<file path="src/rtl/sobel_frame_ctrl_if.sv">
// rtl/sobel_frame_ctrl_if.sv - source read, kernel stream and destination write bundle for sobel_frame_ctrl
interface sobel_frame_ctrl_if #(
  parameter int ADDR_W = 19
);
  logic              rd_en_o;
  logic [ADDR_W-1:0] rd_addr_o;
  logic [7:0]        rd_data_i;
  logic [7:0]        k_pix_o;
  logic              k_vld_o;
  logic [7:0]        k_pix_i;
  logic              k_vld_i;
  logic              wr_en_o;
  logic [ADDR_W-1:0] wr_addr_o;
  logic [7:0]        wr_data_o;

  modport master (
    output rd_en_o, rd_addr_o,
    input  rd_data_i,
    output k_pix_o, k_vld_o,
    input  k_pix_i, k_vld_i,
    output wr_en_o, wr_addr_o, wr_data_o
  );

  modport slave (
    input  rd_en_o, rd_addr_o,
    output rd_data_i,
    input  k_pix_o, k_vld_o,
    output k_pix_i, k_vld_i,
    input  wr_en_o, wr_addr_o, wr_data_o
  );
endinterface

</file>
<file path="src/rtl/sobel_frame_ctrl.sv">
// rtl/sobel_frame_ctrl.sv - frame sequencer feeding the Sobel kernel and storing its results
// Optional DRAIN watchdog enabled by defining SOBEL_CTRL_WATCHDOG_EN.
module sobel_frame_ctrl #(
  parameter int IMG_W     = 640,
  parameter int IMG_H     = 480,
  parameter int ADDR_W    = 19,
  parameter int OUT_COUNT = (IMG_W - 2) * (IMG_H - 2),
  parameter int LINE_GAP  = 0,
  parameter int TIMEOUT   = 1024
) (
  input  logic               clk,
  input  logic               rst,
  input  logic               start_i,
  input  logic               abort_i,
  output logic               busy_o,
  output logic               frame_done_o,
  output logic               err_o,
  sobel_frame_ctrl_if.master fb
);
  localparam int CW = (IMG_W > 1) ? $clog2(IMG_W) : 1;
  localparam int RW = (IMG_H > 1) ? $clog2(IMG_H) : 1;
  localparam int GW = (LINE_GAP > 1) ? $clog2(LINE_GAP) : 1;
  localparam logic [CW-1:0]     COL_LAST = CW'(IMG_W - 1);
  localparam logic [RW-1:0]     ROW_LAST = RW'(IMG_H - 1);
  localparam logic [GW-1:0]     GAP_LAST = GW'((LINE_GAP > 0) ? LINE_GAP - 1 : 0);
  localparam logic [ADDR_W-1:0] OUT_N    = ADDR_W'(OUT_COUNT);

  typedef enum logic [2:0] {S_IDLE, S_FEED, S_GAP, S_DRAIN, S_DONE} state_t;

  state_t            state_q;
  logic [CW-1:0]     col_q;
  logic [RW-1:0]     row_q;
  logic [GW-1:0]     gap_q;
  logic              rd_en_q;
  logic [ADDR_W-1:0] rd_addr_q;
  logic              k_vld_q;
  logic [7:0]        k_pix_q;
  logic              wr_en_q;
  logic [ADDR_W-1:0] wr_addr_q;
  logic [7:0]        wr_data_q;
  logic [ADDR_W-1:0] res_cnt_q, res_cnt_d;
  logic              busy_q, done_q, err_q;
  logic              capture, row_end, last_px, wd_expire;

  always_comb begin
    capture   = 1'b0;
    row_end   = (col_q == COL_LAST);
    last_px   = row_end && (row_q == ROW_LAST);
    if ((state_q == S_FEED) || (state_q == S_GAP) || (state_q == S_DRAIN))
      capture = fb.k_vld_i && (res_cnt_q < OUT_N);
    res_cnt_d = res_cnt_q + {{(ADDR_W-1){1'b0}}, capture};
  end

`ifdef SOBEL_CTRL_WATCHDOG_EN
  localparam int TW = (TIMEOUT > 1) ? $clog2(TIMEOUT) : 1;
  localparam logic [TW-1:0] TO_LAST = TW'(TIMEOUT - 1);
  logic [TW-1:0] wd_q;

  // Any kernel strobe in DRAIN, even a surplus one, proves the kernel is alive.
  always_ff @(posedge clk or negedge rst) begin
    if (!rst)
      wd_q <= '0;
    else if ((state_q != S_DRAIN) || fb.k_vld_i)
      wd_q <= '0;
    else if (wd_q != TO_LAST)
      wd_q <= wd_q + TW'(1);
  end

  assign wd_expire = (state_q == S_DRAIN) && !fb.k_vld_i && (wd_q == TO_LAST);
`else
  assign wd_expire = 1'b0;
`endif

  always_ff @(posedge clk or negedge rst) begin
    if (!rst) begin
      state_q   <= S_IDLE;
      col_q     <= '0;
      row_q     <= '0;
      gap_q     <= '0;
      rd_en_q   <= 1'b0;
      rd_addr_q <= '0;
      k_vld_q   <= 1'b0;
      k_pix_q   <= '0;
      wr_en_q   <= 1'b0;
      wr_addr_q <= '0;
      wr_data_q <= '0;
      res_cnt_q <= '0;
      busy_q    <= 1'b0;
      done_q    <= 1'b0;
      err_q     <= 1'b0;
    end else begin
      k_vld_q   <= rd_en_q;
      k_pix_q   <= fb.rd_data_i;
      wr_en_q   <= capture;
      res_cnt_q <= res_cnt_d;
      done_q    <= 1'b0;
      if (capture) begin
        wr_addr_q <= res_cnt_q;
        wr_data_q <= fb.k_pix_i;
      end

      if (abort_i && (state_q != S_IDLE)) begin
        state_q <= S_IDLE;
        rd_en_q <= 1'b0;
        busy_q  <= 1'b0;
      end else begin
        case (state_q)
          S_IDLE: begin
            if (start_i) begin
              state_q   <= S_FEED;
              col_q     <= '0;
              row_q     <= '0;
              rd_addr_q <= '0;
              res_cnt_q <= '0;
              err_q     <= 1'b0;
              rd_en_q   <= 1'b1;
              busy_q    <= 1'b1;
            end
          end
          S_FEED: begin
            // The address holds at the last pixel so it never wraps.
            if (last_px) begin
              state_q <= S_DRAIN;
              rd_en_q <= 1'b0;
            end else begin
              rd_addr_q <= rd_addr_q + ADDR_W'(1);
              if (row_end) begin
                col_q <= '0;
                row_q <= row_q + RW'(1);
                if (LINE_GAP > 0) begin
                  state_q <= S_GAP;
                  rd_en_q <= 1'b0;
                  gap_q   <= '0;
                end
              end else begin
                col_q <= col_q + CW'(1);
              end
            end
          end
          S_GAP: begin
            if (gap_q == GAP_LAST) begin
              state_q <= S_FEED;
              rd_en_q <= 1'b1;
            end else begin
              gap_q <= gap_q + GW'(1);
            end
          end
          S_DRAIN: begin
            if (res_cnt_d == OUT_N) begin
              state_q <= S_DONE;
              busy_q  <= 1'b0;
              done_q  <= 1'b1;
            end else if (wd_expire) begin
              state_q <= S_DONE;
              busy_q  <= 1'b0;
              done_q  <= 1'b1;
              err_q   <= 1'b1;
            end
          end
          S_DONE:  state_q <= S_IDLE;
          default: state_q <= S_IDLE;
        endcase
      end
    end
  end

  assign busy_o       = busy_q;
  assign frame_done_o = done_q;
  assign err_o        = err_q;
  assign fb.rd_en_o   = rd_en_q;
  assign fb.rd_addr_o = rd_addr_q;
  assign fb.k_vld_o   = k_vld_q;
  assign fb.k_pix_o   = k_pix_q;
  assign fb.wr_en_o   = wr_en_q;
  assign fb.wr_addr_o = wr_addr_q;
  assign fb.wr_data_o = wr_data_q;
endmodule

</file>
<file path="src/flat_wrapper.sv">
// flat-port wrapper written by rule: the top's interface ports become plain ports
module sobel_frame_ctrl_flat 
#(
  parameter int IMG_W     = 640,
  parameter int IMG_H     = 480,
  parameter int ADDR_W    = 19,
  parameter int OUT_COUNT = (IMG_W - 2) * (IMG_H - 2),
  parameter int LINE_GAP  = 0,
  parameter int TIMEOUT   = 1024
)
  (clk, rst, start_i, abort_i, busy_o, frame_done_o, err_o, fb_rd_en_o, fb_rd_addr_o, fb_rd_data_i, fb_k_pix_o, fb_k_vld_o, fb_k_pix_i, fb_k_vld_i, fb_wr_en_o, fb_wr_addr_o, fb_wr_data_o);
  sobel_frame_ctrl_if #(.ADDR_W(ADDR_W)) fb_i ();
  input  logic clk;
  input  logic rst;
  input  logic start_i;
  input  logic abort_i;
  output logic busy_o;
  output logic frame_done_o;
  output logic err_o;
  output wire logic [$bits(fb_i.rd_en_o)-1:0] fb_rd_en_o;
  output wire logic [$bits(fb_i.rd_addr_o)-1:0] fb_rd_addr_o;
  input wire logic [$bits(fb_i.rd_data_i)-1:0] fb_rd_data_i;
  output wire logic [$bits(fb_i.k_pix_o)-1:0] fb_k_pix_o;
  output wire logic [$bits(fb_i.k_vld_o)-1:0] fb_k_vld_o;
  input wire logic [$bits(fb_i.k_pix_i)-1:0] fb_k_pix_i;
  input wire logic [$bits(fb_i.k_vld_i)-1:0] fb_k_vld_i;
  output wire logic [$bits(fb_i.wr_en_o)-1:0] fb_wr_en_o;
  output wire logic [$bits(fb_i.wr_addr_o)-1:0] fb_wr_addr_o;
  output wire logic [$bits(fb_i.wr_data_o)-1:0] fb_wr_data_o;
  assign fb_rd_en_o = fb_i.rd_en_o;
  assign fb_rd_addr_o = fb_i.rd_addr_o;
  assign fb_i.rd_data_i = fb_rd_data_i;
  assign fb_k_pix_o = fb_i.k_pix_o;
  assign fb_k_vld_o = fb_i.k_vld_o;
  assign fb_i.k_pix_i = fb_k_pix_i;
  assign fb_i.k_vld_i = fb_k_vld_i;
  assign fb_wr_en_o = fb_i.wr_en_o;
  assign fb_wr_addr_o = fb_i.wr_addr_o;
  assign fb_wr_data_o = fb_i.wr_data_o;
  sobel_frame_ctrl #(.IMG_W(IMG_W), .IMG_H(IMG_H), .ADDR_W(ADDR_W), .OUT_COUNT(OUT_COUNT), .LINE_GAP(LINE_GAP), .TIMEOUT(TIMEOUT)) u_core (.clk(clk), .rst(rst), .start_i(start_i), .abort_i(abort_i), .busy_o(busy_o), .frame_done_o(frame_done_o), .err_o(err_o), .fb(fb_i));
endmodule
</file>
<file path="config.mk">
export PLATFORM = ihp-sg13g2
export DESIGN_NAME = sobel_frame_ctrl_flat
export DESIGN_NICKNAME = d
export VERILOG_FILES = /design/src/rtl/sobel_frame_ctrl_if.sv /design/src/rtl/sobel_frame_ctrl.sv /design/src/flat_wrapper.sv
export SDC_FILE = /design/constraint.sdc
export NUM_CORES = 1
export LEC_CHECK = 0
export BUFFER_PORTS_ARGS = -buffer_cell sg13g2_buf_2
export CORE_MARGIN = 35
export CORE_UTILIZATION = 54
export DETAILED_ROUTE_END_ITERATION = 12
export PLACE_DENSITY = 0.79
export SLEW_MARGIN = 20
export SYNTH_ARGS = -nofsm -noshare
export SYNTH_HDL_FRONTEND = slang
export SYNTH_SLANG_ARGS = --single-unit
</file>
<file path="constraint.sdc">
create_clock -name clk -period 4.1 [get_ports clk]
set_input_delay 0.41 -clock clk [delete_from_list [all_inputs] [get_ports clk]]
set_output_delay 0.41 -clock clk [all_outputs]
set_load 0.01 [all_outputs]
</file>
<file path="ihp-sg13g2_excerpts/config.mk">
# From ihp-sg13g2/config.mk (excerpt)
# The design's config.mk overrides what is set with ?=.
export DONT_USE_CELLS += \
sg13g2_lgcp_1 \
sg13g2_sighold \
sg13g2_slgcp_1 \
sg13g2_dfrbp_2
export CORE_MARGIN ?= 17.5
export PLACE_DENSITY ?= 0.65
export MIN_ROUTING_LAYER    ?= Metal2
export MAX_ROUTING_LAYER    ?= Metal5
</file>
<file path="ihp-sg13g2_excerpts/tech.lef">
# From ihp-sg13g2/lef/sg13g2_tech.lef (excerpt)
LAYER Metal2
  TYPE ROUTING ;
  DIRECTION VERTICAL ;
  PITCH 0.48 ;
  WIDTH 0.20 ;
END Metal2
LAYER Metal3
  TYPE ROUTING ;
  DIRECTION HORIZONTAL ;
  PITCH 0.42 ;
  WIDTH 0.20 ;
END Metal3
LAYER Metal4
  TYPE ROUTING ;
  DIRECTION VERTICAL ;
  PITCH 0.48 ;
  WIDTH 0.20 ;
END Metal4
LAYER Metal5
  TYPE ROUTING ;
  DIRECTION HORIZONTAL ;
  PITCH 0.42 ;
  WIDTH 0.20 ;
END Metal5
# From ihp-sg13g2/lef/sg13g2_stdcell.lef (excerpt)
SITE CoreSite
  CLASS CORE ;
  SIZE 0.48 BY 3.78 ;
END CoreSite
</file>
<file path="ihp-sg13g2_excerpts/setRC.tcl">
# From ihp-sg13g2/setRC.tcl (excerpt)
# kohm/um and pF/um, for estimates until the routed wires are extracted.
set_layer_rc -layer Metal2 -resistance 2.53519E-03 -capacitance 1.69121E-04
set_layer_rc -layer Metal3 -resistance 1.54329E-03 -capacitance 1.82832E-04
set_layer_rc -layer Metal4 -resistance 6.31424E-04 -capacitance 1.66454E-04
set_layer_rc -layer Metal5 -resistance 6.84051E-04 -capacitance 8.57431E-05
set_wire_rc -signal -resistance 2.07259E-03 -capacitance 1.73072E-04
set_wire_rc -clock -resistance 2.48603E-03 -capacitance 1.44812E-04
</file>
<file path="ihp-sg13g2_excerpts/cells.lib">
/* Excerpt of the cell library that the flow read, with its values unchanged. It holds, for a
   selection of cell families, the type with the most instances after synthesis of the first run.
   Some cells of the worst setup path after synthesis of the first run are included. Delay tables
   are given for some arcs of that path, cut to the rows and columns near its slews and loads. Other
   cells, attributes and tables are omitted. */
/* ihp-sg13g2/lib/sg13g2_stdcell_typ_1p20V_25C.lib */
library (sg13g2_stdcell_typ_1p20V_25C) {
  delay_model : table_lookup;
  capacitive_load_unit (1,pf);
  leakage_power_unit : "1pW";
  time_unit : "1ns";
  voltage_unit : "1V";
  input_threshold_pct_fall : 50;
  input_threshold_pct_rise : 50;
  nom_temperature : 25;
  nom_voltage : 1.2;
  output_threshold_pct_fall : 50;
  output_threshold_pct_rise : 50;
  slew_lower_threshold_pct_fall : 20;
  slew_lower_threshold_pct_rise : 20;
  slew_upper_threshold_pct_fall : 80;
  slew_upper_threshold_pct_rise : 80;
  operating_conditions (sg13g2_stdcell_typ_1p20V_25C) {
    process : 1;
    temperature : 25;
    voltage : 1.2;
  }
  lu_table_template (TIMING_DELAY_7x7ds1) {
    variable_1 : input_net_transition;
    variable_2 : total_output_net_capacitance;
  }
  cell (sg13g2_a21oi_2) {
    area : 14.5152;
    pin (Y) {
      direction : "output";
      function : "!((A1*A2)+B1)";
      timing () {
        related_pin : "A1";
        timing_sense : negative_unate;
        timing_type : combinational;
        cell_rise (TIMING_DELAY_7x7ds1) {
          index_1 ("0.0966, 0.174, 0.3294");
          index_2 ("0.001, 0.0468");
          values ( \
            "0.0672979, 0.210893", \
            "0.0802396, 0.238021", \
            "0.0951889, 0.285704" \
          );
        }
      }
    }
    pin (A1) {
      direction : "input";
      capacitance : 0.00581304;
    }
    pin (A2) {
      direction : "input";
      capacitance : 0.00608028;
    }
    pin (B1) {
      direction : "input";
      capacitance : 0.00564011;
    }
  }
  cell (sg13g2_dfrbpq_1) {
    area : 48.9888;
    cell_leakage_power : 510.516;
    pin (Q) {
      direction : "output";
      function : "IQ";
    }
    pin (CLK) {
      direction : "input";
      capacitance : 0.00276968;
    }
    pin (D) {
      direction : "input";
      capacitance : 0.00141962;
    }
    pin (RESET_B) {
      direction : "input";
      capacitance : 0.00508666;
    }
    ff (IQ,IQN) {
      clear : "RESET_B'";
      clocked_on : "CLK";
      next_state : "D";
    }
  }
  cell (sg13g2_inv_1) {
    area : 5.4432;
    pin (Y) {
      direction : "output";
      function : "!(A)";
      timing () {
        related_pin : "A";
        timing_sense : negative_unate;
        timing_type : combinational;
        cell_fall (TIMING_DELAY_7x7ds1) {
          index_1 ("0.0186, 0.0966");
          index_2 ("0.001, 0.0234");
          values ( \
            "0.0198838, 0.0721482", \
            "0.0396842, 0.11785" \
          );
        }
      }
    }
    pin (A) {
      direction : "input";
      capacitance : 0.00286745;
    }
  }
  cell (sg13g2_mux2_1) {
    area : 18.144;
    cell_leakage_power : 246.339;
    pin (X) {
      direction : "output";
      function : "(!S*A0)+(S*A1)";
    }
    pin (A0) {
      direction : "input";
      capacitance : 0.00278055;
    }
    pin (A1) {
      direction : "input";
      capacitance : 0.00288461;
    }
    pin (S) {
      direction : "input";
      capacitance : 0.00505031;
    }
  }
  cell (sg13g2_nand2_1) {
    area : 7.2576;
    cell_leakage_power : 81.2456;
    pin (Y) {
      direction : "output";
      function : "!(A*B)";
    }
    pin (A) {
      direction : "input";
      capacitance : 0.00288593;
    }
    pin (B) {
      direction : "input";
      capacitance : 0.00297812;
    }
  }
  cell (sg13g2_nand3_1) {
    area : 9.072;
    pin (Y) {
      direction : "output";
      function : "!(A*B*C)";
      timing () {
        related_pin : "B";
        timing_sense : negative_unate;
        timing_type : combinational;
        cell_fall (TIMING_DELAY_7x7ds1) {
          index_1 ("0.0966, 0.174, 0.3294");
          index_2 ("0.001, 0.0234, 0.039");
          values ( \
            "0.0793009, 0.223065, 0.316535", \
            "0.0964369, 0.254611, 0.349713", \
            "0.119542, 0.308527, 0.411013" \
          );
        }
      }
    }
    pin (A) {
      direction : "input";
      capacitance : 0.00287977;
    }
    pin (B) {
      direction : "input";
      capacitance : 0.00300949;
    }
    pin (C) {
      direction : "input";
      capacitance : 0.00297917;
    }
  }
  cell (sg13g2_nand4_1) {
    area : 10.8864;
    pin (Y) {
      direction : "output";
      function : "!(A*B*C*D)";
      timing () {
        related_pin : "D";
        timing_sense : negative_unate;
        timing_type : combinational;
        cell_fall (TIMING_DELAY_7x7ds1) {
          index_1 ("0.0966, 0.174");
          index_2 ("0.001, 0.0234, 0.039");
          values ( \
            "0.108794, 0.289985, 0.412895", \
            "0.1265, 0.313436, 0.436884" \
          );
        }
      }
    }
    pin (A) {
      direction : "input";
      capacitance : 0.00287103;
    }
    pin (B) {
      direction : "input";
      capacitance : 0.00301034;
    }
    pin (C) {
      direction : "input";
      capacitance : 0.00302907;
    }
    pin (D) {
      direction : "input";
      capacitance : 0.00299934;
    }
  }
  cell (sg13g2_nor2_1) {
    area : 7.2576;
    cell_leakage_power : 82.9235;
    pin (Y) {
      direction : "output";
      function : "!(A+B)";
    }
    pin (A) {
      direction : "input";
      capacitance : 0.00304068;
    }
    pin (B) {
      direction : "input";
      capacitance : 0.00291906;
    }
  }
  cell (sg13g2_nor4_1) {
    area : 10.8864;
    pin (Y) {
      direction : "output";
      function : "!(A+B+C+D)";
      timing () {
        related_pin : "A";
        timing_sense : negative_unate;
        timing_type : combinational;
        cell_rise (TIMING_DELAY_7x7ds1) {
          index_1 ("0.0186, 0.0966, 0.174");
          index_2 ("0.001, 0.0234");
          values ( \
            "0.11587, 0.382602", \
            "0.141161, 0.408673", \
            "0.158012, 0.427982" \
          );
        }
      }
    }
    pin (A) {
      direction : "input";
      capacitance : 0.00298675;
    }
    pin (B) {
      direction : "input";
      capacitance : 0.003003;
    }
    pin (C) {
      direction : "input";
      capacitance : 0.00297233;
    }
    pin (D) {
      direction : "input";
      capacitance : 0.00283259;
    }
  }
  cell (sg13g2_o21ai_1) {
    area : 9.072;
    cell_leakage_power : 126.64;
    pin (Y) {
      direction : "output";
      function : "!((A1+A2)*B1)";
    }
    pin (A1) {
      direction : "input";
      capacitance : 0.00337155;
    }
    pin (A2) {
      direction : "input";
      capacitance : 0.0033406;
    }
    pin (B1) {
      direction : "input";
      capacitance : 0.00320963;
    }
  }
  cell (sg13g2_or3_1) {
    area : 12.7008;
    pin (X) {
      direction : "output";
      function : "(A+B+C)";
      timing () {
        related_pin : "C";
        timing_sense : positive_unate;
        timing_type : combinational;
        cell_fall (TIMING_DELAY_7x7ds1) {
          index_1 ("0.174, 0.3294");
          index_2 ("0.001, 0.0234");
          values ( \
            "0.164365, 0.241043", \
            "0.199386, 0.278259" \
          );
        }
      }
    }
    pin (A) {
      direction : "input";
      capacitance : 0.00259423;
    }
    pin (B) {
      direction : "input";
      capacitance : 0.00252763;
    }
    pin (C) {
      direction : "input";
      capacitance : 0.00240308;
    }
  }
}
</file>
-- Word level (Yosys, flattened, before mapping)
Cells that the tools add are included.
- bits in registers: 101
- RAM bits: 0
- memories kept: 0
- input bits: 21
- output and inout bits: 60
- ROM bits: 0
- word-level logic and storage cells: 83
- latch bits: 0
- mux-type cells: 33
- reduce and logical (&&, ||, !) cells: 16
- shift-type cells: 0
- divide/modulo/power cells: 0
- bitwise logic cells: 1
- add/subtract/negate cells: 5
- multiply operators: 0
- equality and inequality tests: 13
- magnitude comparators: 1
- operators by type and width (kind ; number):
    two-way mux 19 bit ; 5
    one-hot mux 19 bit (2 select lines) ; 1
    two-way mux 10 bit ; 3
    two-way mux 9 bit ; 3
    one-hot mux 10 bit (2 select lines) ; 1
    adder 19 x 1 -> 19 bit ; 1
    adder 19 x 1 -> 19 bit (second input constant) ; 1
    equality test 19 bit (second input constant) ; 1
    < comparator 19 bit (second input constant) ; 1
    one-hot mux 9 bit (2 select lines) ; 1
    two-way mux 3 bit ; 5
    one-hot mux 3 bit (4 select lines) ; 1
    AND reduction 4 bit ; 3
    two-way mux 1 bit ; 11
    adder 10 x 1 -> 10 bit (second input constant) ; 1
    equality test 10 bit (second input constant) ; 1
    adder 9 x 1 -> 9 bit (second input constant) ; 1
    equality test 9 bit (second input constant) ; 1
    equality test 3 x 2 -> 1 bit (second input constant) ; 2
    != test 3 x 2 -> 1 bit (second input constant) ; 2
    != test 3 bit (second input constant) ; 2
    nonzero test 3 bit ; 2
    AND reduction 5 bit ; 1
    != test 2 bit (second input constant) ; 2
    13 further kinds ; 16

-- Depth between registers and ports, before layout
Gate-level depths: netlist of the first run.
- depth after elaboration: 9
- mapped depth: 10
- gate-level depth less buffers: 7

-- Worst setup path after synthesis of the first run
No wires, ideal clock.
- path kind: input -> register
- start: in fb_k_vld_i
- end: reg u_core.res_cnt_q[17]
- buffers on the path: 0
- data arrival time: 1425 ps
- data required time: 3975 ps
- stages: 7
- library setup time: 125 ps
- slack: 2550 ps
- path through: inv_1 nor4_1 nand3_1 a21oi_2 nand4_1 or3_1 a21oi_2
- word-level cells in the longest chain between the ends: 6
- RTL lines (element ; RTL line ; source):
    start: declaration ; flat_wrapper.sv:26 ; input wire logic [$bits(fb_i.k_vld_i)-1:0] fb_k_vld_i;
    logical AND 1 bit (*) ; sobel_frame_ctrl.sv:50 ; capture = fb.k_vld_i && (res_cnt_q < OUT_N);
    two-way mux 1 bit (*) ; sobel_frame_ctrl.sv:49 ; if ((state_q == S_FEED) || (state_q == S_GAP) || (state_q == S_DRAIN))
    adder 19 x 1 -> 19 bit (*) ; sobel_frame_ctrl.sv:51 ; res_cnt_d = res_cnt_q + {{(ADDR_W-1){1'b0}}, capture};
    two-way mux 19 bit ; sobel_frame_ctrl.sv:109 ; if (start_i) begin
    two-way mux 19 bit ; sobel_frame_ctrl.sv:107 ; case (state_q)
    two-way mux 19 bit (*) ; sobel_frame_ctrl.sv:102 ; if (abort_i && (state_q != S_IDLE)) begin
    end signal: assignment ; sobel_frame_ctrl.sv:95 ; res_cnt_q <= res_cnt_d;
    end: declaration ; sobel_frame_ctrl.sv:41 ; logic [ADDR_W-1:0] res_cnt_q, res_cnt_d;
Mark *: on every way between the ends. The rest lies on a longest branch, timed or not.
A chain may end at the register's enable or synchronous reset.

-- Worst setup path after layout of the first run
- start: reg u_core.res_cnt_q[3]
- end: reg u_core.wr_addr_q[17] (netlist: u_core.fb.wr_addr_o[17])
- word-level cells in the longest chain between the ends: 3
- RTL lines (element ; RTL line ; source):
    < comparator 19 bit ; sobel_frame_ctrl.sv:50 ;
    logical AND 1 bit ; sobel_frame_ctrl.sv:50 ;
    two-way mux 1 bit ; sobel_frame_ctrl.sv:49 ;
    end signal: assignment ; sobel_frame_ctrl.sv:98 ; wr_addr_q <= res_cnt_q;
    end: declaration ; sobel_frame_ctrl.sv:39 ; logic [ADDR_W-1:0] wr_addr_q;
No other way between the ends.

-- The excerpt's cells in the synthesized netlist of the first run
- cells by type (library cell ; number ; area (um^2)):
    dfrbpq_1 ; 100 ; 4898.9
    nor2_1 ; 54 ; 391.9
    o21ai_1 ; 29 ; 263.1
    nand2_1 ; 29 ; 210.5
    mux2_1 ; 26 ; 471.7
    nand4_1 ; 21 ; 228.6
    inv_1 ; 19 ; 103.4
    nand3_1 ; 17 ; 154.2
    or3_1 ; 7 ; 88.9
    nor4_1 ; 6 ; 65.3
    a21oi_2 ; 2 ; 29.0
    types not in the excerpt (21) ; 153 ; 1687.3
    total ; 463 ; 8592.9

-- Worst setup path after synthesis of the first run, arc by arc
No wires, ideal clock.
- path kind: input -> register
- input arrival: 0.4100 ns
- arc by arc (library cell ; pins ; edges ; input slew (ns) ; load capacitance (pF) ; arc delay (ns)):
    inv_1 ; A to Y ; rise to fall ; 0.0000 ; 0.0056 ; 0.0246
    nor4_1 ; A to Y ; fall to rise ; 0.0202 ; 0.0090 ; 0.2117
    nand3_1 ; B to Y ; rise to fall ; 0.2140 ; 0.0087 ; 0.1596
    a21oi_2 ; A1 to Y ; fall to rise ; 0.1246 ; 0.0257 ; 0.1523
    nand4_1 ; D to Y ; rise to fall ; 0.1365 ; 0.0134 ; 0.2196
    or3_1 ; C to X ; fall to fall ; 0.1906 ; 0.0060 ; 0.1852
    a21oi_2 ; A2 to Y ; fall to rise ; 0.0464 ; 0.0014 ; 0.0620
- data arrival time: 1.4251 ns
- data required time: 3.9754 ns
- slack: 2.5503 ns

==> results of run 1 <==
==> metal layers <==
| metal | routed length, um | global-route usage (%) |
|---|---|---|
| Metal4 | 231 | 0 |
| Metal5 | 0 | 0 |
| Metal3 | 7360 | 9.12 |
| Metal2 | 8660 | 14.0 |
==> flip-flops by register name, indices dropped and copies added, names as in the netlist <==
signal               flops
u_core.row_q             9
u_core.fb.wr_data_o      8
u_core.busy_o            1
u_core.fb.rd_en_o        1
u_core.state_q           3
u_core.col_q            10
u_core.fb.wr_en_o        1
u_core.res_cnt_q        19
u_core.fb.k_pix_o        8
u_core.frame_done_o      1
u_core.fb.k_vld_o        1
u_core.fb.rd_addr_o     19
u_core.fb.wr_addr_o     19
==> logic make-up after synthesis <==
family          Yosys count  synth area share (%)
simple gates            196                  21.0
flops                   100                  57.0
buf+inv                  52                  4.29
compound gates           51                  5.89
xor+xnor                 37                  6.25
mux                      26                  5.49
other cells               1                0.0845
==> where the power goes <==
group / total [mW] / switching, mW / internal (mW)
Combinational: 0.257 / 0.140 / 0.117
Clock: 0.545 / 0.242 / 0.303
Sequential: 1.50 / 0.0549 / 1.45
==> how the worst min path moves through the flow <==
stage | slack [ps] | startpoint | to
final | 160 | fb_rd_data_i[7] | u_core.fb.k_pix_o[7]$_DFF_PN0_
after floorplan | 250 | u_core.fb.rd_en_o$_DFFE_PN0P_ | u_core.fb.k_vld_o$_DFF_PN0_
after global routing | 120 | fb_rd_data_i[3] | u_core.fb.k_pix_o[3]$_DFF_PN0_
after global placement | 240 | u_core.fb.rd_en_o$_DFFE_PN0P_ | u_core.fb.k_vld_o$_DFF_PN0_
after CTS | 140 | fb_rd_data_i[3] | u_core.fb.k_pix_o[3]$_DFF_PN0_
after detailed placement | 250 | u_core.fb.rd_en_o$_DFFE_PN0P_ | u_core.fb.k_vld_o$_DFF_PN0_
==> layout make-up <==
cell class	count	area, sq um
clock buffer	17	392
clock inverter	12	65.3
fill	767	5460
inverter	19	103
multi-input combinational	310	3320
sequential	100	4900
tie	1	7.26
timing repair buffer	114	971
==> metrics by stage <==
step / utilization, % / setup WS (ps)
2_1_floorplan: - / 2550
3_3_place_gp: 61.1 / 2040
3_5_place_dp: 61.1 / 1940
4_1_cts: 64.1 / 1920
5_1_grt: 64.1 / 1800
6_report: 64.1 / 1930
==> cell usage in the layout (no fill, tap or decap), drive strengths merged <==
| cell type | instances |
|---|---|
| a21o | 6 |
| a21oi | 12 |
| a221oi | 1 |
| a22oi | 3 |
| and2 | 15 |
| and3 | 3 |
| and4 | 4 |
| buf | 131 |
| dfrbpq | 100 |
| inv | 31 |
| mux2 | 26 |
| nand2 | 30 |
| nand2b | 6 |
| nand3 | 17 |
| nand3b | 4 |
| nand4 | 21 |
| nor2 | 54 |
| nor2b | 7 |
| nor3 | 11 |
| nor4 | 8 |
| o21ai | 29 |
| or2 | 4 |
| or3 | 7 |
| or4 | 5 |
| tielo | 1 |
| xnor2 | 13 |
| xor2 | 24 |
==> flow_metrics.tcl, run 1 <==
set metrics [dict create \
    outcome "finished, violations left" \
    violations "fanout limit" \
    p_per_area_nw_per_um2 236 \
    die_height_um 196 \
    layout-drive-gt1-share_pct 17.6 \
    path_common_cell "buf_1" \
    rrSetupSlack_ps 1930 \
    cp-startpoint "u_core.res_cnt_q[3]$_DFF_PN0_" \
    drv_fanout 1 \
    synth_ff_type "dfrbpq_1" \
    worst_setup_path_start_kind "flop" \
    fin_tns_setup_ps 0 \
    worst-path-stages 8 \
    ys_top_cells_by_area "dfrbpq_1 57%, mux2_1 5.5%, nor2_1 4.6%" \
    finalNetCount 584 \
    clockRootBuffer "buf_4" \
    syn_area_per_cell_sq_um 18.6 \
    cp.buffers_inverters 3 \
    cp-endpoint "u_core.fb.wr_addr_o[17]$_DFFE_PN0P_" \
    htree_levels 4 \
    clockBufferDepth 2 \
    num_rows 32 \
    worstSetupPathType "flop to flop" \
    max_freq_mhz 460 \
    finalCriticalPeriod_ps 2170 \
    p_total_mw 2.30 \
    timing.final.crit_share_pct 53.0 \
    area_growth_pct 13.5 \
    grtUsageTotal_pct 5.67 \
    place.gp.congestion 0.545 \
    grt_max_degree 17 \
    fin_skew_ps 6.11 \
    rsz0062_at_grt "false" \
    die_x_um 196 \
    synth_seq_area_share_pct 57.0 \
    cts_buffers 17 \
    netlist_top_cells_count "100 x dfrbpq_1, 54 x nor2_1, 29 x nand2_1, 29 x o21ai_1, 26 x mux2_1" \
    r2r-end "u_core.fb.wr_addr_o[17]$_DFFE_PN0P_" \
    drv_cap 0 \
    yosysMostFrequentCell "dfrbpq_1" \
    crit_path_max_incr_delay_ps 270 \
    port_buffers 79 \
    antenna_found_initial 0 \
    cts_sinks 100 \
    relSlewSlack_pct 83.6 \
    worstPathMaxFanout 8 \
    coreArea_sq_um 15200 \
    maxSlewViolCount 0 \
    initial_core_util_pct 56.5 \
    cts_hold_buf 0 \
    grt_pass1_wl_um 25400 \
    arrival_ps 2390 \
    die_area_sq_um 38500 \
    wire_per_inst_um 28.4 \
    final-setup-viol-count 0 \
    ant_nets 0 \
    postSynthCellCount 463 \
    grt-ovfl-total 0 \
    vdd_drop_max_mv 2.63 \
    synth_warnings 1 \
    synth-seq-cells 100 \
    cpLargestDelayFamily "buffers and inverters" \
    leakage_nw 391 \
    final_cell_area_sq_um 9760 \
    clock_latency_ps 340 \
    rr_startpoint "u_core.res_cnt_q[3]$_DFF_PN0_" \
    postCtsSetupRepairBufs 0 \
    num_vias 3572 \
    num_antenna_cells 0 \
    hp-class "primary input to flop" \
    hold_depth 1 \
    synth_area_sq_um 8590 \
    drt_iter0_markers 187 \
    worstSetupEndpointType "flop" \
    tap-cell-count 0 \
    crit_path_top_delay_cell "a221oi_1" \
    whs_ps 155 \
    dp_cells 544 \
    crit_required_ps 4320 \
    synth_top_area_cell "dfrbpq_1" \
    drt-pass1-iter-count 4 \
    drc 0 \
    ff2ff_path_depth 8 \
    yosysUniqueCellTypes 32 \
    crit_chain "or4_1 -> a221oi_1 -> nor3_1 -> nor2_1 -> buf_1 -> buf_1 -> buf_1 -> mux2_1" \
    cts_tree "built" \
    via_per_inst 6.23 \
    synthesis.nets 484 \
    worst_pin_slew_ps 411 \
    grt_pass1_vias 3732 \
    synth_top_area_share_pct 57.0 \
    io_pins 81 \
    placed_cell_area_sq_um 9300 \
    cts-resized-gates 0 \
    hpwl_um 12700 \
    wl_um 16300 \
    finalHoldViolCount 0 \
    final_cells 573 \
    clk_pin_slew_ps 40 \
]
(Power assumes the default switching activity.)
==> run 2: changes to the inputs <==
--- a/config.mk
+++ b/config.mk
@@ -7,9 +7,9 @@
 export LEC_CHECK = 0
 export BUFFER_PORTS_ARGS = -buffer_cell sg13g2_buf_2
 export CORE_MARGIN = 35
-export CORE_UTILIZATION = 54
+export CORE_UTILIZATION = 51
 export DETAILED_ROUTE_END_ITERATION = 12
-export PLACE_DENSITY = 0.79
+export PLACE_DENSITY = 0.78
 export SLEW_MARGIN = 20
 export SYNTH_ARGS = -nofsm -noshare
 export SYNTH_HDL_FRONTEND = slang
==> constraint.sdc (replaced) <==
create_clock -name clk -period 1.98 [get_ports clk]
set_input_delay 0.198 -clock clk [delete_from_list [all_inputs] [get_ports clk]]
set_output_delay 0.198 -clock clk [all_outputs]
set_load 0.01 [all_outputs]
==> run 2 against run 1 <==
Effect of this change:
- the run still ends with fanout limit unresolved
- hold slack worse by 110 ps
- register-to-register slack worse by 1700 ps
- total power is 110% higher
- clock skew is 1.2 ps higher
- utilization is 2.7 points lower
- sequential share of layout area is 0.85 points lower
- clock-buffer cell count stayed put
- critical path type unchanged
- die area is 3.8% higher
- clock power is 110% higher
- via count is 0.39% lower
- highest routed layer unchanged
- wire length is 3.0% lower
- critical endpoint is now u_core.fb.rd_addr_o[18]$_DFFE_PN0P_
==> flow_metrics.tcl, run 2 (synthesis results as in run 1) <==
set metrics [dict create \
    hpwl_um 12400 \
    num_vias 3558 \
    arrival_ps 1980 \
    crit_path_max_incr_delay_ps 410 \
    final_cell_mix "100 x dfrbpq_1, 79 x buf_2, 54 x nor2_1" \
    cp.buffers_inverters 0 \
    cts_buffers 17 \
    num_antenna_cells 0 \
    worstSetupPathType "flop to flop" \
    die_height_um 200 \
    crit_required_ps 2190 \
    place.gp.congestion 0.538 \
    area_growth_pct 15.5 \
    clockRootBuffer "buf_4" \
    clk_pin_slew_ps 40 \
    layout-drive-gt1-share_pct 17.9 \
    grt_pass1_wl_um 24400 \
    drt-pass1-iter-count 4 \
    wl_um 15800 \
    worst_setup_path_start_kind "flop" \
    worstSetupEndpointType "flop" \
    htree_levels 4 \
    die_area_sq_um 39900 \
    clockBufferDepth 2 \
    rrSetupSlack_ps 210 \
    maxSlewViolCount 0 \
    worstPathMaxFanout 7 \
    cts_tree "built" \
    clock_latency_ps 340 \
    ant_nets 0 \
    crit_path_top_delay_cell "nand4_1" \
    final_cells 582 \
    coreArea_sq_um 16200 \
    fin_tns_setup_ps 0 \
    drc 0 \
    wire_per_inst_um 27.1 \
    violations "fanout limit" \
    rsz0062_at_grt "false" \
    outcome "finished, violations left" \
    port_buffers 79 \
    drv_cap 0 \
    final_common_cell "dfrbpq_1" \
    cts-resized-gates 0 \
    finalNetCount 593 \
    num_rows 33 \
    vdd_drop_max_mv 5.94 \
    crit_chain "nor2_1 -> o21ai_1 -> nor4_1 -> nand4_1 -> or3_1 -> a21oi_1" \
    relSlewSlack_pct 83.8 \
    grt-ovfl-total 0 \
    drv_fanout 1 \
    leakage_nw 448 \
    tap-cell-count 0 \
    placed_cell_area_sq_um 9340 \
    finalCriticalPeriod_ps 1770 \
    finalHoldViolCount 0 \
    grtUsageTotal_pct 5.38 \
    cts_sinks 100 \
    fin_skew_ps 7.34 \
    drt_iter0_markers 160 \
    postCtsSetupRepairBufs 0 \
    grt_max_degree 17 \
    worst_pin_slew_ps 407 \
    grt_pass1_vias 3641 \
    timing.final.crit_share_pct 89.4 \
    antenna_found_initial 0 \
    cpLargestDelayFamily "simple AND/OR/NAND/NOR gates" \
    final_util_pct 61.4 \
    die_x_um 200 \
    via_per_inst 6.11 \
    dp_cells 545 \
    io_pins 81 \
    p_per_area_nw_per_um2 482 \
    max_freq_mhz 565 \
    final_cell_area_sq_um 9920 \
    initial_core_util_pct 53.2 \
    final-setup-viol-count 0 \
    hp-class "primary input to flop" \
]
==> run 2: changes by cell type in the layout (fill, tap and decap cells not counted) <==
| cell | delta |
|---|---|
| buf_1 | -2 |
| dlygate4sd3_1 | +8 |
| buf_8 | +1 |
| buf_4 | +2 |
==> run 2: what timing repair did <==
action                     CTS  global route
hold endpoints to repair     8             0
setup endpoints to repair    0             0
hold buffers                 8             0
==> run 2: final cells by class <==
class | count | area (sq um)
clock inverter | 12 | 65.3
fill | 805 | 6240
clock buffer | 17 | 392
inverter | 19 | 103
sequential | 100 | 4900
timing repair buffer | 123 | 1140
tie | 1 | 7.26
multi-input combinational | 310 | 3320
==> run 2: final timing paths <==
kind / from / endpoint / depth (start not counted)
worst min register to register: u_core.fb.rd_en_o$_DFFE_PN0P_ / u_core.fb.k_vld_o$_DFF_PN0_ / 0
worst min-delay path: fb_k_pix_i[0] / u_core.fb.wr_data_o[0]$_DFFE_PN0P_ / 2
worst max-delay path: u_core.state_q[2]$_DFFE_PN0P_ / u_core.fb.rd_addr_o[18]$_DFFE_PN0P_ / 6
min in group asynchronous: rst / u_core.fb.rd_addr_o[7]$_DFFE_PN0P_ / 2
worst max register to register: u_core.state_q[2]$_DFFE_PN0P_ / u_core.fb.rd_addr_o[18]$_DFFE_PN0P_ / 6
max in group asynchronous: rst / u_core.fb.k_pix_o[4]$_DFF_PN0_ / 3
==> run 2: where the power goes <==
part           total [mW]  internal, mW  switching (mW)
clock                1.12         0.628           0.489
combinational       0.553         0.262           0.290
sequential           3.11          3.00           0.116
==> run 2: worst reg2reg max path, stage delays in order, from the launching register on <==
cell      delay, ps
dfrbpq_1        240
nor2_1          130
o21ai_1         190
nor4_1          380
nand4_1         410
or3_1           230
a21oi_1          70
==> run 2: through the flow <==
stage / total power [mW] / setup WS [ps] / hold WS [ps]
3_5_place_dp: 3.69 / 264 / 240
3_3_place_gp: 3.67 / 338 / 237
2_1_floorplan: 3.44 / 456 / 230
6_report: 4.78 / 209 / 49.6
5_1_grt: 4.96 / 86.3 / 12.5
4_1_cts: 4.82 / 252 / 34.2
==> run 2: metal layers <==
metal	routed length (um)	track usage [%]
Metal3	7000	8.60
Metal5	0	0
Metal2	8470	13.2
Metal4	288	0.232
==> run 3: changes to the inputs <==
--- a/config.mk
+++ b/config.mk
@@ -5,11 +5,12 @@
 export SDC_FILE = /design/constraint.sdc
 export NUM_CORES = 1
 export LEC_CHECK = 0
+export ABC_AREA = 1
 export BUFFER_PORTS_ARGS = -buffer_cell sg13g2_buf_2
-export CORE_MARGIN = 35
-export CORE_UTILIZATION = 51
+export CORE_MARGIN = 25
+export CORE_UTILIZATION = 50
 export DETAILED_ROUTE_END_ITERATION = 12
-export PLACE_DENSITY = 0.78
+export PLACE_DENSITY = 0.77
 export SLEW_MARGIN = 20
 export SYNTH_ARGS = -nofsm -noshare
 export SYNTH_HDL_FRONTEND = slang
==> run 3 against run 2 <==
Effect of this change:
- the run ends with fanout limit, setup timing unresolved
- total power increased by 23%
- flip-flop and latch count stayed put
- hold slack got worse by 18 ps
- cell area increased by 4.8%
- register-to-register slack got worse by 340 ps
- critical path depth up 14
- utilization grew 4.4 points
- critical endpoint is now u_core.state_q[1]$_DFFE_PN0P_
==> flow_metrics.tcl, run 3 <==
set metrics [dict create \
    outcome "finished, violations left" \
    violations "fanout limit, setup timing" \
    synth_area_sq_um 8100 \
    clockBufferDepth 2 \
    coreArea_sq_um 15800 \
    tap-cell-count 0 \
    layout-drive-gt1-share_pct 22.5 \
    htree_levels 4 \
    worst_pin_slew_ps 237 \
    finalHoldViolCount 0 \
    postSynthCellCount 478 \
    maxSlewViolCount 0 \
    clockRootBuffer "buf_4" \
    via_per_inst 5.75 \
    drv_cap 0 \
    ant_nets 0 \
    grt_pass1_vias 3990 \
    worstPathMaxFanout 5 \
    synthesis.nets 499 \
    io_pins 81 \
    final_util_pct 65.8 \
    leakage_nw 394 \
    grtUsageTotal_pct 7.17 \
    area_growth_pct 28.4 \
    rsz0062_at_grt "true" \
    grt-ovfl-total 0 \
    initial_core_util_pct 51.3 \
    num_vias 4033 \
    hp-class "primary input to flop" \
    synth_top_area_share_pct 60.4 \
    ys_top_cells_by_area "dfrbpq_1 60%, nor2_1 7.1%, nand2_1 4.7%" \
    nFillCells 806 \
    wl_metal2_um 9400 \
    finalCriticalPeriod_ps 2110 \
    final_cell_mix "110 x buf_1, 95 x dfrbpq_1, 84 x buf_2" \
    wl_um 17100 \
    grt_pass1_wl_um 26100 \
    yosysUniqueCellTypes 29 \
    crit_required_ps 2190 \
    p_per_area_nw_per_um2 565 \
    place.gp.congestion 0.543 \
    hpwl_um 12600 \
    synth_top_area_cell "dfrbpq_1" \
    die_area_sq_um 31400 \
    syn_area_per_cell_sq_um 17.0 \
    finalNetCount 712 \
    yosysMostFrequentCell "dfrbpq_1" \
    antenna_found_initial 0 \
    wire_per_inst_um 24.5 \
    drt-pass1-iter-count 4 \
    grt_max_degree 17 \
    whs_ps 31.2 \
    clock_latency_ps 340 \
    clk_pin_slew_ps 40 \
    drc 0 \
    relSlewSlack_pct 90.5 \
    max_freq_mhz 475 \
    final-setup-viol-count 6 \
    num_rows 33 \
    synth_seq_area_share_pct 60.4 \
    drv_fanout 1 \
    synth_warnings 1 \
    drt_iter0_markers 273 \
    fin_skew_ps 10.6 \
    synth_ff_type "dfrbpq_1" \
    route.metal4.wl_um 692 \
    timing.final.crit_share_pct 106 \
    arrival_ps 2320 \
    worstSetupEndpointType "flop" \
    netlist_top_cells_count "100 x dfrbpq_1, 79 x nor2_1, 66 x inv_1" \
    port_buffers 79 \
    synth-seq-cells 100 \
    worstSetupPathType "flop to flop" \
    vdd_drop_max_mv 8.39 \
    cts_sinks 100 \
    num_antenna_cells 0 \
    routed-wl-metal3_um 7050 \
    final_common_cell "buf_1" \
    die_height_um 177 \
    fin_ws_ps -127 \
    die_x_um 177 \
    cts_tree "built" \
    cts_buffers 17 \
    worst_setup_path_start_kind "flop" \
]
[run 3: changes by cell type in the layout (fill, tap and decap cells not counted), sizes merged, moves of 7 or more]
cell,delta
buf,+81
nand2,+29
inv,+49
xnor2,-7
nor2,+26
nor3,+17
a21oi,+21
xor2,-21
or3,-7
mux2,-10
nand4,-15
and2,-7
[run 3: worst paths after layout]
path                                               start                                 end  slack, ps  depth (start not counted)
setup / recovery           u_core.state_q[1]$_DFFE_PN0P_       u_core.state_q[1]$_DFFE_PN0P_       -130                         20
min in group asynchronous                            rst      u_core.fb.k_pix_o[7]$_DFF_PN0_        260                          2
setup reg to reg           u_core.state_q[1]$_DFFE_PN0P_       u_core.state_q[1]$_DFFE_PN0P_       -130                         20
max in group asynchronous                            rst       u_core.res_cnt_q[5]$_DFF_PN0_       1230                          4
hold / removal                                   start_i  u_core.fb.rd_addr_o[1]$_DFFE_PN0P_         30                          2
hold reg to reg            u_core.fb.rd_en_o$_DFFE_PN0P_         u_core.fb.k_vld_o$_DFF_PN0_        220                          0
[run 3: through the flow]
step                area (sq um)  power [mW]  TNS (ps)  cells  setup slack, ps
detailed placement          9350        4.69      -685    629             -130
finish                     10400        5.88      -567    701             -127
CTS                        10100        5.85      -640    683             -125
global placement            9350        4.63      -157    629            -51.0
global route               10400        6.17     -2950    701             -380
floorplan                   8110        4.08      -406    478             -132
[run 3: area by class of cell]
cell class / instances / area, sq um / share of cell area, %
clock buffer: 17 / 392 / 3.77
clock inverter: 12 / 65.3 / 0.628
inverter: 68 / 390 / 3.75
multi-input combinational: 299 / 2900 / 27.9
sequential: 100 / 4910 / 47.2
tie: 1 / 7.26 / 0.0698
timing repair buffer: 204 / 1740 / 16.7
[run 3: cells by family (layout without fill, tap and decap cells)]
group / count (synthesis) / after routing / share of synthesized area (%)
XOR/XNOR: 9 / 9 / 1.61
flip-flops: 100 / 100 / 60.4
multiplexers: 16 / 16 / 3.58
other: 1 / 1 / 0.0895
AND/OR/NAND/NOR: 213 / 213 / 21.7
buffers and inverters: 78 / 301 / 5.55
AO/OA/AOI/OAI: 61 / 61 / 7.03
[run 3: repair_timing]
item                       4_1_cts  5_1_grt
setup endpoints to repair        7       22
resized for setup               10       39
pin swaps                        3       11
hold endpoints to repair         8        0
setup buffers                   17       23
hold buffers                     8        0
[run 3: critical path, stage by stage (launching register included)]
cell and delay (ps):
dfrbpq_2 200, inv_4 30, nand2_2 30, nand3b_1 140, nor4_2 140, nand2_2 90
nand2_2 40, nand4_1 140, nor3_2 110, nand4_1 150, nor3_2 190, nand2_2 90
nor2_2 100, nand2_2 70, nand2b_1 80, nand2_1 80, nor2_2 60, nand2_2 60
nand2_2 50, buf_1 80, o21ai_1 60
[run 3: report_power, final]
part           switching, mW  total, mW  internal (mW)
registers              0.127       3.37           3.24
logic                  0.789       1.36          0.575
clock network          0.514       1.14          0.628
total                   1.43       5.88           4.45
[run 3: per-layer routing]
| metal | global-route usage, % | share of wire, % |
|---|---|---|
| Metal2 | 18.8 | 55 |
| Metal3 | 10.8 | 41 |
| Metal4 | 0.0572 | 4.0 |
| Metal5 | 0 | 0.029 |
